**config.mk**
```make
export PLATFORM = asap7
export DESIGN_NAME = mem_if_ctrl_flat
export DESIGN_NICKNAME = d
export VERILOG_FILES = /design/src/rtl/mem_if_ctrl_if.sv /design/src/rtl/mem_if_ctrl.sv /design/src/flat_wrapper.sv
export SDC_FILE = /design/constraint.sdc
export NUM_CORES = 1
export LEC_CHECK = 0
export BUFFER_PORTS_ARGS = -buffer_cell BUFx2_ASAP7_75t_R
export CAP_MARGIN = 25
export CORE_MARGIN = 1.5
export CORE_UTILIZATION = 49
export CORNER = BC
export CTS_BUF_LIST = BUFx4_ASAP7_75t_R BUFx8_ASAP7_75t_R
export CTS_CLUSTER_DIAMETER = 10
export DETAILED_ROUTE_END_ITERATION = 6
export PLACE_DENSITY = 0.8
export SYNTH_ARGS = -nofsm -noshare
export SYNTH_HDL_FRONTEND = slang
export SYNTH_SLANG_ARGS = --single-unit
```
**constraint.sdc**
```tcl
# times in ps, capacitances in fF
create_clock -name clk -period 210 [get_ports clk]
set_input_delay 10.5 -clock clk [delete_from_list [all_inputs] [get_ports clk]]
set_output_delay 10.5 -clock clk [all_outputs]
set_load 0.5 [all_outputs]
```
**src/rtl/mem_if_ctrl_if.sv**
```systemverilog
// Request/response and SRAM bus signals of the memory interface stage.
// The slave view belongs to mem_if_ctrl; the master view drives requests and models the bus.
interface mem_if_ctrl_if;
  logic        req_rd;
  logic        req_wr;
  logic [31:0] addr;
  logic [31:0] wdata;
  logic [2:0]  size;
  logic        mfc;
  logic [31:0] rdata;
  logic        err;
  logic        bus_cs;
  logic        bus_we;
  logic [31:0] bus_addr;
  logic [3:0]  bus_be;
  logic [31:0] bus_wdata;
  logic [31:0] bus_rdata;
  logic        bus_ready;

  modport slave (
    input  req_rd, req_wr, addr, wdata, size, bus_rdata, bus_ready,
    output mfc, rdata, err, bus_cs, bus_we, bus_addr, bus_be, bus_wdata
  );

  modport master (
    output req_rd, req_wr, addr, wdata, size, bus_rdata, bus_ready,
    input  mfc, rdata, err, bus_cs, bus_we, bus_addr, bus_be, bus_wdata
  );
endinterface

```
**src/rtl/mem_if_ctrl.sv**
```systemverilog
// Memory interface stage: one SRAM bus transaction per Mem_rd/Mem_wr request, lane steering, mfc pulse.
// Optional macro MEM_ALIGN_CHECK_EN: misaligned half/word accesses abort with err without touching the bus.
module mem_if_ctrl #(
  parameter int unsigned TIMEOUT = 15
) (
  input  logic        clk,
  input  logic        rst_n,
  mem_if_ctrl_if.slave m
);

  typedef enum logic [1:0] {IDLE, ACCESS, DONE} state_t;

  localparam logic [7:0] TO_LAST = 8'(TIMEOUT - 1);

  state_t      state_q, state_d;
  logic        dir_q;
  logic [31:0] addr_q;
  logic [2:0]  size_q;
  logic [3:0]  be_q;
  logic [31:0] bwd_q;
  logic [7:0]  cnt_q;
  logic [31:0] rdata_q;
  logic        err_q;

  logic        req;
  logic        misalign;
  logic        timeout_hit;
  logic [3:0]  be_d;
  logic [31:0] bwd_d;
  logic [31:0] shifted;
  logic [31:0] load_fmt;

  assign req         = m.req_rd | m.req_wr;
  assign timeout_hit = (cnt_q == TO_LAST);

`ifdef MEM_ALIGN_CHECK_EN
  assign misalign = ((m.size[1:0] == 2'b01) && m.addr[0]) ||
                    (m.size[1] && (m.addr[1:0] != 2'b00));
`else
  assign misalign = 1'b0;
`endif

  // Lane steering of the incoming request, captured on acceptance.
  always_comb begin
    be_d  = 4'b1111;
    bwd_d = m.wdata;
    case (m.size[1:0])
      2'b00: begin
        be_d  = 4'b0001 << m.addr[1:0];
        bwd_d = {4{m.wdata[7:0]}};
      end
      2'b01: begin
        be_d  = 4'b0011 << {m.addr[1], 1'b0};
        bwd_d = {2{m.wdata[15:0]}};
      end
      default: ;
    endcase
  end

  // Load return: bring the addressed lane down to bit 0, then extend by funct3.
  always_comb begin
    shifted = m.bus_rdata;
    case (size_q[1:0])
      2'b00:   shifted = m.bus_rdata >> {addr_q[1:0], 3'b000};
      2'b01:   shifted = m.bus_rdata >> {addr_q[1], 4'b0000};
      default: ;
    endcase
  end

  always_comb begin
    load_fmt = shifted;
    case (size_q)
      3'b000:  load_fmt = {{24{shifted[7]}},  shifted[7:0]};
      3'b001:  load_fmt = {{16{shifted[15]}}, shifted[15:0]};
      3'b100:  load_fmt = {24'h0, shifted[7:0]};
      3'b101:  load_fmt = {16'h0, shifted[15:0]};
      default: ;
    endcase
  end

  always_ff @(posedge clk or negedge rst_n) begin
    if (!rst_n) state_q <= IDLE;
    else        state_q <= state_d;
  end

  always_comb begin
    state_d = state_q;
    case (state_q)
      IDLE:    if (req) state_d = misalign ? DONE : ACCESS;
      ACCESS:  if (m.bus_ready || timeout_hit) state_d = DONE;
      DONE:    state_d = IDLE;
      default: state_d = IDLE;
    endcase
  end

  always_comb begin
    m.bus_cs    = (state_q == ACCESS);
    m.bus_we    = (state_q == ACCESS) & dir_q;
    m.mfc       = (state_q == DONE);
    m.err       = (state_q == DONE) & err_q;
    m.rdata     = rdata_q;
    m.bus_addr  = {addr_q[31:2], 2'b00};
    m.bus_be    = be_q;
    m.bus_wdata = bwd_q;
  end

  // Request latch, wait counter and response registers.
  always_ff @(posedge clk or negedge rst_n) begin
    if (!rst_n) begin
      dir_q   <= 1'b0;
      addr_q  <= '0;
      size_q  <= '0;
      be_q    <= '0;
      bwd_q   <= '0;
      cnt_q   <= '0;
      rdata_q <= '0;
      err_q   <= 1'b0;
    end else begin
      case (state_q)
        IDLE: if (req) begin
          dir_q  <= ~m.req_rd;
          addr_q <= m.addr;
          size_q <= m.size;
          be_q   <= be_d;
          bwd_q  <= bwd_d;
          if (misalign) begin
            rdata_q <= '0;
            err_q   <= 1'b1;
          end
        end
        ACCESS: begin
          if (m.bus_ready) begin
            if (!dir_q) rdata_q <= load_fmt;
            err_q <= 1'b0;
          end else begin
            cnt_q <= cnt_q + 8'd1;
            if (timeout_hit) begin
              rdata_q <= '0;
              err_q   <= 1'b1;
            end
          end
        end
        DONE:    cnt_q <= '0;
        default: ;
      endcase
    end
  end

endmodule

```
**src/flat_wrapper.sv**
```systemverilog
// flat-port wrapper written by rule: the top's interface ports become plain ports
module mem_if_ctrl_flat 
#(
  parameter int unsigned TIMEOUT = 15
)
  (clk, rst_n, m_req_rd, m_req_wr, m_addr, m_wdata, m_size, m_bus_rdata, m_bus_ready, m_mfc, m_rdata, m_err, m_bus_cs, m_bus_we, m_bus_addr, m_bus_be, m_bus_wdata);
  mem_if_ctrl_if m_i ();
  input  logic clk;
  input  logic rst_n;
  input wire logic [$bits(m_i.req_rd)-1:0] m_req_rd;
  input wire logic [$bits(m_i.req_wr)-1:0] m_req_wr;
  input wire logic [$bits(m_i.addr)-1:0] m_addr;
  input wire logic [$bits(m_i.wdata)-1:0] m_wdata;
  input wire logic [$bits(m_i.size)-1:0] m_size;
  input wire logic [$bits(m_i.bus_rdata)-1:0] m_bus_rdata;
  input wire logic [$bits(m_i.bus_ready)-1:0] m_bus_ready;
  output wire logic [$bits(m_i.mfc)-1:0] m_mfc;
  output wire logic [$bits(m_i.rdata)-1:0] m_rdata;
  output wire logic [$bits(m_i.err)-1:0] m_err;
  output wire logic [$bits(m_i.bus_cs)-1:0] m_bus_cs;
  output wire logic [$bits(m_i.bus_we)-1:0] m_bus_we;
  output wire logic [$bits(m_i.bus_addr)-1:0] m_bus_addr;
  output wire logic [$bits(m_i.bus_be)-1:0] m_bus_be;
  output wire logic [$bits(m_i.bus_wdata)-1:0] m_bus_wdata;
  assign m_i.req_rd = m_req_rd;
  assign m_i.req_wr = m_req_wr;
  assign m_i.addr = m_addr;
  assign m_i.wdata = m_wdata;
  assign m_i.size = m_size;
  assign m_i.bus_rdata = m_bus_rdata;
  assign m_i.bus_ready = m_bus_ready;
  assign m_mfc = m_i.mfc;
  assign m_rdata = m_i.rdata;
  assign m_err = m_i.err;
  assign m_bus_cs = m_i.bus_cs;
  assign m_bus_we = m_i.bus_we;
  assign m_bus_addr = m_i.bus_addr;
  assign m_bus_be = m_i.bus_be;
  assign m_bus_wdata = m_i.bus_wdata;
  mem_if_ctrl #(.TIMEOUT(TIMEOUT)) u_core (.clk(clk), .rst_n(rst_n), .m(m_i));
endmodule
```
======== Word-level counts from Yosys, hierarchy flattened ========
Cells that the tools add are included.
word-level totals
  memories ................................ 0
  output and inout port bits .............. 104
  word-level logic and storage cells ...... 56
  bits in read-only memories .............. 0
  bits in latches ......................... 0
  flip-flop bits (word level) ............. 115
  bits in writable memories ............... 0
  input port bits ......................... 104
cells by class
  div/mod/pow operators ................... 0
  $mul .................................... 0
  mux-type cells .......................... 14
  reduce and logical (&&, ||, !) cells .... 12
  add/subtract/negate cells ............... 1
  $lt $le $gt $ge ......................... 0
  eq/ne operators ......................... 12
  shift-type cells ........................ 4
  bitwise operators ....................... 4
operators by type and width
  kind                 count
  $pmux 32 s2          2
  $pmux 32 s4          1
  $mux 32              3
  $shr 32x5->32        2
  $pmux 8 s2           1
  $add 8x1->8 const B  1
  $eq 8x4->1 const B   1
  $mux 8               1
  $pmux 4 s2           1
  $reduce_and 2->1     4
  $eq 2x1->1 const B   3
  $eq 3x3->1 const B   2
  $logic_not 2->1      3
  $mux 2               2
  $ne 2x1->1 const B   2
  $ne 2x2->1 const B   2
  $pmux 2 s2           1
  $reduce_bool 2->1    2
  $shl 1x2->4 const A  1
  $shl 2x2->4 const A  1
  $eq 3x1->1 const B   1
  $logic_not 3->1      1
  $reduce_and 3->1     1
  $and 1x1->1          2
  other kinds (5)      6

======== Depth between registers and ports, before layout ========
Gate-level depths: netlist of run 1.
  word-level depth ........................ 5
  gate-level depth with buffers ........... 7

======== Worst setup path after synthesis of run 1 ========
Ideal clock, no wire load.
  path kind ............................... reg2reg
  start ................................... register u_core.addr_q[0]
  end ..................................... register u_core.rdata_q[21], in the netlist u_core.m.rdata[21]
  clock period less this slack ............ 206.8 ps
  path buffers ............................ 2
  slack ................................... 3.2 ps
  stages on the path, launching flop included .. 8
  data arrival time ....................... 192.3 ps
  path through ............................ DFFASRHQNx1 -> INVx4 -> AO21x2 -> AO21x1 -> BUFx6f -> AND4x2 -> BUFx6f -> OR4x2
between the ends
  cells in the longest elaborated chain, start to end .. 5
RTL lines
  element                 RTL line            text
  start, declared         mem_if_ctrl.sv:17   logic [31:0] addr_q;
  start signal, assigned  mem_if_ctrl.sv:122  addr_q <= m.addr;
  $shr 32x5->32           mem_if_ctrl.sv:64   2'b00: shifted = m.bus_rdata >> {addr_q[1:0], 3'b000};
  $pmux 32 s2             mem_if_ctrl.sv:63   case (size_q[1:0])
  $pmux 32 s4             mem_if_ctrl.sv:72   case (size_q)
  $mux 32                 mem_if_ctrl.sv:133  if (!dir_q) rdata_q <= load_fmt;
  $mux 32                 mem_if_ctrl.sv:132  if (m.bus_ready) begin
  end signal, assigned    mem_if_ctrl.sv:133
  end, declared           mem_if_ctrl.sv:22   logic [31:0] rdata_q;
Every way passes these cells. The select of a mux whose other input is x is not followed.
A chain may end at the register's enable or synchronous reset.

======== Worst setup path after layout of run 1 ========
  start ................................... register u_core.state_q[0]
  end ..................................... register u_core.bwd_q[19], in the netlist u_core.m.bus_wdata[19]
between the ends
  cells in the longest elaborated chain, start to end .. 2
RTL lines
  element                     RTL line            text
  start, declared             mem_if_ctrl.sv:15   state_t state_q, state_d;
  start signal, assigned      mem_if_ctrl.sv:83   else state_q <= state_d;
  $logic_not 2->1             mem_if_ctrl.sv:119  case (state_q)
  $reduce_and 2->1 (no line)  n/a
  end signal, assigned        mem_if_ctrl.sv:125  bwd_q <= bwd_d;
  end, declared               mem_if_ctrl.sv:20   logic [31:0] bwd_q;
Every way passes these cells.

==> results of run 1 <==
[how the worst max path moves through the flow]
| stage | start | to |
|---|---|---|
| 2_1_floorplan | u_core.addr_q[0]$_DFFE_PN0P_ | u_core.m.rdata[21]$_DFFE_PN0P_ |
| 3_3_place_gp | u_core.addr_q[0]$_DFFE_PN0P_ | u_core.m.rdata[15]$_DFFE_PN0P_ |
| 3_5_place_dp | u_core.state_q[0]$_DFFE_PN0P_ | u_core.m.rdata[21]$_DFFE_PN0P_ |
| 4_1_cts | u_core.state_q[1]$_DFFE_PN0P_ | m_bus_cs |
| 5_1_grt | u_core.state_q[0]$_DFFE_PN0P_ | m_bus_cs |
| 6_report | u_core.state_q[0]$_DFFE_PN0P_ | u_core.m.bus_wdata[19]$_DFFE_PN0P_ |
[synth_stat cells, drive strengths merged (11+ instances only)]
| master | count |
|---|---|
| AND2 | 56 |
| AND3 | 22 |
| AO21 | 82 |
| AO22 | 13 |
| AO32 | 11 |
| BUF | 72 |
| DFFASRHQN | 115 |
| INV | 128 |
| NAND2 | 12 |
| OA21 | 45 |
| OR2 | 12 |
| OR3 | 24 |
| OR4 | 22 |
[critical path: stages (launching register included)]
cell and delay, ps:
DFFASRHQNx1 55, AND2x4 23, OA21x2 18, BUFx12f 18, OA211x2 29, BUFx2 15
AOI21x1 10, BUFx2 16
[layer usage]
metal  vias to the layer above  global-route usage (%)  wire [um]
M7                           -                       0          0
M6                           0                       0          0
M5                           0                    3.66        107
M4                         131                    5.35        441
M3                         828                    24.2       1400
M2                        4551                    23.7        819
M1                        3222                       -          -
[layout make-up]
cell class,count,area [sq um],area share (%)
multi-input cells,362,37.1,27.5
clock buffers,17,2.90,2.15
tie cells,117,5.12,3.79
inverters,128,5.70,4.22
repair buffers,488,36.5,27.0
flip-flops and latches,115,43.6,32.3
well taps,100,2.92,2.16
clock inverters,15,1.30,0.960
[logic make-up after synthesis]
kind of cell / share of synthesized area (%)
flip-flops: 47.4
buffers and inverters: 12.4
XOR/XNOR: 0.174
AO/OA/AOI/OAI: 23.7
other: 0.0950
AND/OR/NAND/NOR: 16.3
[where the power goes]
group	internal [mW]	switching, mW	leakage [nW]
clock	0.400	0.388	3.47
combinational	1.40	1.19	52.1
sequential	1.33	0.168	13.2
[registers in the layout, indices dropped and copies added, names as in the netlist]
signal and count:
u_core.addr_q 32, u_core.cnt_q 8, u_core.dir_q 1, u_core.err_q 1, u_core.m.bus_be 4, u_core.m.bus_wdata 32, u_core.m.rdata 32, u_core.size_q 3
u_core.state_q 2
[timing repair]
item,CTS,global route
setup buffers,0,2
endpoints found under the hold margin,134,23
endpoints found under the setup margin,1,11
gates resized for setup,1,5
hold buffers,220,26
gates cloned,0,0
[stage by stage]
stage | hold WS, ps | cells
final | 2.20 | 1342
after global routing | 0.228 | 1342
after CTS | -13.0 | 1314
after detailed placement | 25.9 | 1062
after global placement | 25.5 | 1062
after floorplan | -6.40 | 794
==> impl_metrics.json, run 1 <==
{
  "crit_type": "flip-flop to flip-flop",
  "end_kind": "flip-flop",
  "avgRoutedWirePerCell_um": 2.07,
  "yosysWarnings": 1,
  "grt_max_degree": 39,
  "total_power_mw": 4.87,
  "die_y_um": 16.7,
  "cts_made_buffers": 17,
  "fin_crit_sh_pct": 96.8,
  "finalInstanceArea_sq_um": 135,
  "post-dp-hpwl_um": 1750,
  "htreeDepth": 4,
  "yosys.area.top_type": "DFFASRHQNx1",
  "r2r_start": "u_core.state_q[0]$_DFFE_PN0P_",
  "grt_first_pass_wirelength_um": 4180,
  "gp_congestion": 0.592,
  "finalSetupTns_ps": 0,
  "vias": 8732,
  "hold_violations": 0,
  "firstDrtPassIters": 4,
  "area_growth_syn_to_layout_pct": 46.8,
  "ys_seq_area_share_pct": 47.4,
  "cts.clk_slew.worst_paths_ps": 14,
  "gr-usage-all-layers_pct": 11.7,
  "synthTopCellsByArea": "DFFASRHQNx1 (47%), AO21x1 (7.7%), INVx1 (5.9%)",
  "worstPathArrival_ps": 247,
  "rsz0062_at_grt": "yes",
  "grt.overflow.total": 0,
  "min_path_type": "primary input to async pin",
  "final_cell_mix": "BUFx2 (451), INVx1 (123), DFFASRHQNx1 (115), TIEHIx1 (115), AO21x1 (81)",
  "tritoncts": "done",
  "critical_path_peak_fanout": 32,
  "synth.distinct_cells": 36,
  "num-nets-final": 1333,
  "status": "completed",
  "ant_nets": 0,
  "routed_wl_um": 2770,
  "post-route-min-period_ps": 203,
  "finalMaxSlewViolations": 0,
  "postLayoutCoreUtil_pct": 73.3,
  "required_ps": 253,
  "die_w_um": 16.7,
  "core-area_sq_um": 184,
  "cts_root_buf": "BUFx4",
  "r2r-end": "u_core.m.bus_wdata[19]$_DFFE_PN0P_",
  "port_buffers": 205,
  "critPathLaunchType": "flip-flop",
  "grt_pass1_vias": 8142,
  "maxCapViolCount": 0,
  "die_area_sq_um": 279,
  "ios": 208,
  "nFillCells": 796,
  "post_synth.cell_area_avg_sq_um": 0.136,
  "pre_cts_slack_ps": 14.2,
  "via_per_inst": 6.51,
  "ys_seq_elements": 115,
  "syn_area_sq_um": 92.0,
  "final-setup-viol-count": 0,
  "fin_ws_ps": 6.76,
  "clock.fmax_ghz": 4.92,
  "drc": 0,
  "r2r_cells": 7,
  "ys_async_sr_fraction_pct": 100,
  "drive_gt1_share_pct": 54.8,
  "p_per_area_nw_per_um2": 36100,
  "rows": 50,
  "cts_num_sinks": 115,
  "ys.flop_type": "DFFASRHQNx1",
  "skew_ps": 3.21,
  "final_common_cell": "BUFx2",
  "slew-limit-headroom_pct": 66.3,
  "p_leak_nw": 68.7,
  "synthCells": 679,
  "clk_latency_ps": 57,
  "tightestPinTransition_ps": 108,
  "ir_drop_mv": 11.2,
  "netlist.area_leader.share_pct": 47.4,
  "drtIter0Drc": 258,
  "rrSetupSlack_ps": 7,
  "placed_area_sq_um": 112,
  "initial_utilization_pct": 49.9,
  "n_antenna_cell": 0,
  "cts_buffer_depth": 2
}
Power figures use the tool's default switching activity.
==> run 2: changes to the inputs <==
--- a/config.mk
+++ b/config.mk
@@ -7,7 +7,7 @@
 export LEC_CHECK = 0
 export BUFFER_PORTS_ARGS = -buffer_cell BUFx2_ASAP7_75t_R
 export CAP_MARGIN = 25
-export CORE_MARGIN = 1.5
+export CORE_MARGIN = 1
 export CORE_UTILIZATION = 49
 export CORNER = BC
 export CTS_BUF_LIST = BUFx4_ASAP7_75t_R BUFx8_ASAP7_75t_R
==> run 2 against run 1 <==
  * Critical path depth is the same
  * Via count shrank 0.34%
  * Cell count shrank 0.97%
  * Maximum frequency grew 2.4%
  * Sequential share of layout area grew 0.20 points
  * Power shrank 1.5%
  * Clock power grew 0.8%
  * Clock-buffer cell count grew 4
  * Utilization shrank 0.46 points
  * Die area shrank 12%
  * Global-route usage grew 1.4 points
  * Critical path type unchanged
  * Largest cell class unchanged
==> impl_metrics.json, run 2 (synthesis gave the netlist of run 1 again) <==
{
  "status": "completed",
  "port_buffers": 205,
  "rrSetupSlack_ps": 12,
  "cts_num_sinks": 115,
  "r2r-end": "u_core.m.rdata[11]$_DFFE_PN0P_",
  "drt-m2-wl_um": 765,
  "p_int_mw": 3.13,
  "core-area_sq_um": 184,
  "final-setup-viol-count": 0,
  "rsz0062_at_grt": "no",
  "nFillCells": 830,
  "post-dp-hpwl_um": 1680,
  "gp_congestion": 0.601,
  "grt_pass1_vias": 8254,
  "clk_latency_ps": 58,
  "final_cell_mix": "BUFx2 (437), INVx1 (123), DFFASRHQNx1 (115), TIEHIx1 (115), AO21x1 (81)",
  "routed_wl_um": 2720,
  "n_antenna_cell": 0,
  "regArea_sq_um": 43.6,
  "hold_path_end": "u_core.addr_q[2]$_DFFE_PN0P_",
  "via_per_inst": 6.55,
  "drtIter0Drc": 228,
  "end_kind": "flip-flop",
  "area_growth_syn_to_layout_pct": 45.9,
  "r2r_cells": 7,
  "p_sw_mw": 1.67,
  "seqPwrFrac_pct": 31.2,
  "finalMaxSlewViolations": 0,
  "route.m3.wl_um": 1410,
  "slew-limit-headroom_pct": 72.1,
  "p_leak_nw": 68.0,
  "critical_path_peak_fanout": 10,
  "initial_utilization_pct": 49.9,
  "min_from": "m_addr[2]",
  "tightestPinTransition_ps": 89.4,
  "tritoncts": "done",
  "grt.overflow.total": 0,
  "ios": 208,
  "cts_root_buf": "BUFx4",
  "pwr-share-comb_pct": 52.3,
  "die_area_sq_um": 247,
  "clock.fmax_ghz": 5.04,
  "pwr-share-clk_pct": 16.5,
  "p_per_area_nw_per_um2": 35800,
  "hold_path_depth": 5,
  "crit_type": "flip-flop to flip-flop",
  "grt_first_pass_wirelength_um": 4090,
  "multi_input_area_sq_um": 37.1,
  "skew_ps": 4.41,
  "finalSetupTns_ps": 0,
  "drc": 0,
  "r2r_start": "u_core.addr_q[1]$_DFFE_PN0P_",
  "rows": 50,
  "htreeDepth": 4,
  "worstPathArrival_ps": 240,
  "num-nets-final": 1321,
  "cts.clk_slew.worst_paths_ps": 12,
  "die_y_um": 15.7,
  "vias": 8702,
  "cts_buffer_depth": 2,
  "maxCapViolCount": 0,
  "finalInstanceArea_sq_um": 134,
  "final_common_cell": "BUFx2",
  "m4_length_um": 434,
  "switching_share_pct": 34.8,
  "fin_crit_sh_pct": 94.5,
  "cts_made_buffers": 17,
  "post-route-min-period_ps": 198,
  "drive_gt1_share_pct": 54.2,
  "required_ps": 252,
  "min_path_type": "primary input to flip-flop",
  "ir_drop_mv": 10.1,
  "hold_violations": 0,
  "critPathLaunchType": "flip-flop",
  "avgRoutedWirePerCell_um": 2.04,
  "grt_max_degree": 34,
  "ant_nets": 0,
  "die_w_um": 15.7,
  "fin_hold_ws_ps": 3.16,
  "gr-usage-all-layers_pct": 13.0,
  "placed_area_sq_um": 112,
  "firstDrtPassIters": 4
}
==> run 2: changes by cell type in the layout (fill, tap and decap cells not counted), sizes merged <==
cell  delta
BUF      -8
INV      -5
==> run 2: how the worst max path moves through the flow <==
stage,from,end,cells after the start
4_1_cts,u_core.state_q[0]$_DFFE_PN0P_,u_core.m.bus_wdata[22]$_DFFE_PN0P_,6
5_1_grt,u_core.state_q[1]$_DFFE_PN0P_,m_err,6
3_5_place_dp,u_core.cnt_q[1]$_DFFE_PN0P_,u_core.m.rdata[1]$_DFFE_PN0P_,4
6_report,u_core.addr_q[1]$_DFFE_PN0P_,u_core.m.rdata[11]$_DFFE_PN0P_,7
3_3_place_gp,u_core.cnt_q[1]$_DFFE_PN0P_,u_core.m.rdata[1]$_DFFE_PN0P_,4
2_1_floorplan,u_core.addr_q[0]$_DFFE_PN0P_,u_core.m.rdata[21]$_DFFE_PN0P_,7
==> run 2: worst max-delay path, stage by stage (launching register included) <==
cell         delay, ps
DFFASRHQNx1         45
INVx1               17
BUFx3               22
AND3x1              29
AO22x1              22
BUFx2               14
AO31x2              16
AO22x1              16
==> run 2: timing repair <==
item / 4_1_cts / 5_1_grt
hold buffers: 213 / 19
setup endpoints to repair: 2 / 21
resized for setup: 1 / 3
setup buffers: 1 / 7
pin swaps: 0 / 1
hold endpoints to repair: 131 / 19
==> run 2: routing by layer <==
metal / up-vias / track usage, % / part of all wire, %
M1: 3197 / - / -
M2: 4529 / 25.6 / 28
M3: 859 / 27.8 / 52
M4: 117 / 6.17 / 16
M5: 0 / 3.72 / 4.0
M6: 0 / 0 / 0
M7: - / 0 / 0
==> run 2: cell type report <==
| cell class | count | share of cell area [%] |
|---|---|---|
| multi-input combinational | 362 | 27.6 |
| tap | 100 | 2.17 |
| tie | 117 | 3.81 |
| timing repair buffer | 476 | 26.5 |
| inverter | 128 | 4.25 |
| sequential | 115 | 32.5 |
| clock buffer | 21 | 2.63 |
| clock inverter | 10 | 0.521 |
==> run 2: power by group through the flow <==
stage / Clock (mW) / Sequential [mW] / Combinational, mW
after floorplan: 0 / 1.50 / 1.72
final: 0.794 / 1.50 / 2.51
after CTS: 0.791 / 1.49 / 2.42
after global routing: 0.822 / 1.51 / 2.61
after detailed placement: 0 / 1.51 / 2.23
after global placement: 0 / 1.50 / 2.21
==> run 2: metrics by stage <==
stage,setup WS [ps],utilization (%),power [mW],cells
CTS,2.15,71.6,4.70,1303
floorplan,3.18,-,3.22,794
detailed placement,9.30,60.8,3.74,1058
global route,1.57,72.8,4.95,1329
finish,11.6,72.8,4.80,1329
global placement,13.0,60.8,3.71,1058
==> run 3: changes to the inputs <==
--- a/config.mk
+++ b/config.mk
@@ -5,15 +5,15 @@
 export SDC_FILE = /design/constraint.sdc
 export NUM_CORES = 1
 export LEC_CHECK = 0
+export ABC_CLOCK_PERIOD_IN_PS = 210
 export BUFFER_PORTS_ARGS = -buffer_cell BUFx2_ASAP7_75t_R
 export CAP_MARGIN = 25
 export CORE_MARGIN = 1
-export CORE_UTILIZATION = 49
+export CORE_UTILIZATION = 48
 export CORNER = BC
-export CTS_BUF_LIST = BUFx4_ASAP7_75t_R BUFx8_ASAP7_75t_R
 export CTS_CLUSTER_DIAMETER = 10
 export DETAILED_ROUTE_END_ITERATION = 6
-export PLACE_DENSITY = 0.8
+export PLACE_DENSITY = 0.79
 export SYNTH_ARGS = -nofsm -noshare
 export SYNTH_HDL_FRONTEND = slang
 export SYNTH_SLANG_ARGS = --single-unit
==> run 3 against run 2 <==
  * Combinational power is essentially flat
  * Critical path depth is 1 lower
  * Non-clock buffer count up 19
  * Hold slack got worse by 0.58 ps
  * First-iteration DRC count up 2.6%
  * Via count rose by 2.3%
  * Die area rose by 1.8%
  * Cell count increased by 1.6%
  * Clock skew down 0.91 ps
  * Global-route usage is 0.072 points lower
  * Largest power group unchanged
==> impl_metrics.json, run 3 (synthesis gave the netlist of run 1 again) <==
{
  "grt_first_pass_wirelength_um": 4110,
  "nFillCells": 804,
  "worstPathArrival_ps": 254,
  "die_y_um": 15.8,
  "gr-usage-all-layers_pct": 12.9,
  "final_cell_mix": "BUFx2 (460), INVx1 (123), DFFASRHQNx1 (115), TIEHIx1 (115), AO21x1 (81)",
  "avgRoutedWirePerCell_um": 2.04,
  "status": "completed",
  "fin_crit_sh_pct": 98.8,
  "tritoncts": "done",
  "drc": 0,
  "end_kind": "flip-flop",
  "r2r_start": "u_core.state_q[1]$_DFFE_PN0P_",
  "crit_type": "flip-flop to flip-flop",
  "rsz0062_at_grt": "yes",
  "grt_pass1_vias": 8291,
  "cts_made_buffers": 17,
  "cp_common_cell": "AND2x2",
  "post-dp-hpwl_um": 1670,
  "postLayoutCoreUtil_pct": 73.4,
  "initial_utilization_pct": 49.5,
  "path_depth": 6,
  "cts_root_buf": "BUFx4",
  "firstDrtPassIters": 4,
  "grt_max_degree": 29,
  "path_cells": "BUFx3 > AND2x2 > OA21x2 > BUFx6f > AND2x2 > AO21x1",
  "drive_gt1_share_pct": 55.0,
  "min_path_type": "primary input to flip-flop",
  "gp_congestion": 0.609,
  "critical_path_peak_fanout": 28,
  "cp-endpoint": "u_core.addr_q[23]$_DFFE_PN0P_",
  "area_growth_syn_to_layout_pct": 48.3,
  "die_area_sq_um": 251,
  "finalMaxSlewViolations": 0,
  "cts_buffer_depth": 2,
  "n_antenna_cell": 0,
  "critPathLaunchType": "flip-flop",
  "rows": 50,
  "required_ps": 256,
  "r2r_cells": 6,
  "ant_nets": 0,
  "cts.clk_slew.worst_paths_ps": 12,
  "post-route-min-period_ps": 208,
  "skew_ps": 3.50,
  "cts_num_sinks": 115,
  "ir_drop_mv": 10.2,
  "p_leak_nw": 69.9,
  "num-nets-final": 1341,
  "cp-startpoint": "u_core.state_q[1]$_DFFE_PN0P_",
  "ios": 208,
  "htreeDepth": 4,
  "final-setup-viol-count": 0,
  "port_buffers": 205,
  "clk_latency_ps": 61,
  "maxCapViolCount": 0,
  "vias": 8906,
  "cpLargestDelayFamily": "flip-flops",
  "hold_violations": 0,
  "r2r-end": "u_core.addr_q[23]$_DFFE_PN0P_",
  "final_common_cell": "BUFx2",
  "slew-limit-headroom_pct": 72.2,
  "cpMaxStageDelayCell": "DFFASRHQNx1",
  "tightestPinTransition_ps": 89.0,
  "placedCellCount": 1060,
  "grt.overflow.total": 0,
  "clock.fmax_ghz": 4.82,
  "finalInstanceArea_sq_um": 137,
  "rrSetupSlack_ps": 2,
  "via_per_inst": 6.60,
  "drtIter0Drc": 234,
  "critPathBufInv": 2,
  "die_w_um": 15.8,
  "slowest_delay_ps": 53,
  "layout.cells.non_filler": 1350,
  "core-area_sq_um": 186,
  "p_per_area_nw_per_um2": 36400,
  "placed_area_sq_um": 112,
  "routed_wl_um": 2760
}
## run 3: cell types whose count changed in the layout (fill, tap and decap cells not counted), sizes merged
cell,before,now
BUF,497,516
INV,138,139
OA21,45,46
## run 3: worst min path at each step
stage	endpoint	startpoint	cells past startpoint
floorplan	u_core.addr_q[0]$_DFFE_PN0P_	rst_n	0
global placement	u_core.size_q[2]$_DFFE_PN0P_	m_size[2]	2
detailed placement	u_core.size_q[2]$_DFFE_PN0P_	m_size[2]	2
CTS	u_core.addr_q[21]$_DFFE_PN0P_	m_addr[21]	5
global route	u_core.m.rdata[3]$_DFFE_PN0P_	m_bus_rdata[3]	5
finish	u_core.m.rdata[3]$_DFFE_PN0P_	m_bus_rdata[3]	5
## run 3: metrics by stage
| stage | setup slack (ps) | setup TNS [ps] | hold WS, ps | total power, mW |
|---|---|---|---|---|
| floorplan | 3.18 | 0 | -6.40 | 3.22 |
| global route | -1.71 | -5.74 | -0.0789 | 5.12 |
| finish | 2.42 | 0 | 2.58 | 4.97 |
| detailed placement | 10.5 | 0 | 26.1 | 3.76 |
| CTS | 1.90 | 0 | -5.26 | 4.89 |
| global placement | 13.3 | 0 | 25.9 | 3.73 |
## run 3: layout make-up
cell class / instances / area [sq um] / area share (%)
flip-flops and latches: 115 / 43.6 / 31.9
multi-input cells: 363 / 37.3 / 27.3
inverters: 128 / 5.70 / 4.18
clock buffers: 21 / 4.08 / 2.99
clock inverters: 11 / 0.919 / 0.673
well taps: 100 / 2.92 / 2.14
repair buffers: 495 / 36.9 / 27.1
tie cells: 117 / 5.12 / 3.75
## run 3: worst register-to-register path, stage delays in order, from the launching register on
cell         delay [ps]
DFFASRHQNx1          53
BUFx3                19
AND2x2               22
OA21x2               33
BUFx6f               27
AND2x2               26
AO21x1               15
## run 3: timing repair
action	CTS	global route
hold buffers	220	34
endpoints found under the hold margin	132	34
gates resized for setup	0	5
setup endpoints to repair	2	56
setup buffers	2	1
gates cloned	0	1
## run 3: per-layer routing
layer	vias up	track usage, %	wire length, um
M2	4661	26.1	790
M3	870	26.8	1410
M1	3240	-	-
M6	0	0	0
M5	0	5.07	123
M4	135	5.55	433
M7	-	0	0
## run 3: power breakdown
| group | internal [mW] | leakage, nW | total [mW] | switching (mW) |
|---|---|---|---|---|
| clock network | 0.569 | 4.53 | 0.953 | 0.384 |
| registers | 1.33 | 13.2 | 1.50 | 0.166 |
| logic | 1.35 | 52.3 | 2.52 | 1.17 |
| total | 3.25 | 69.9 | 4.97 | 1.72 |
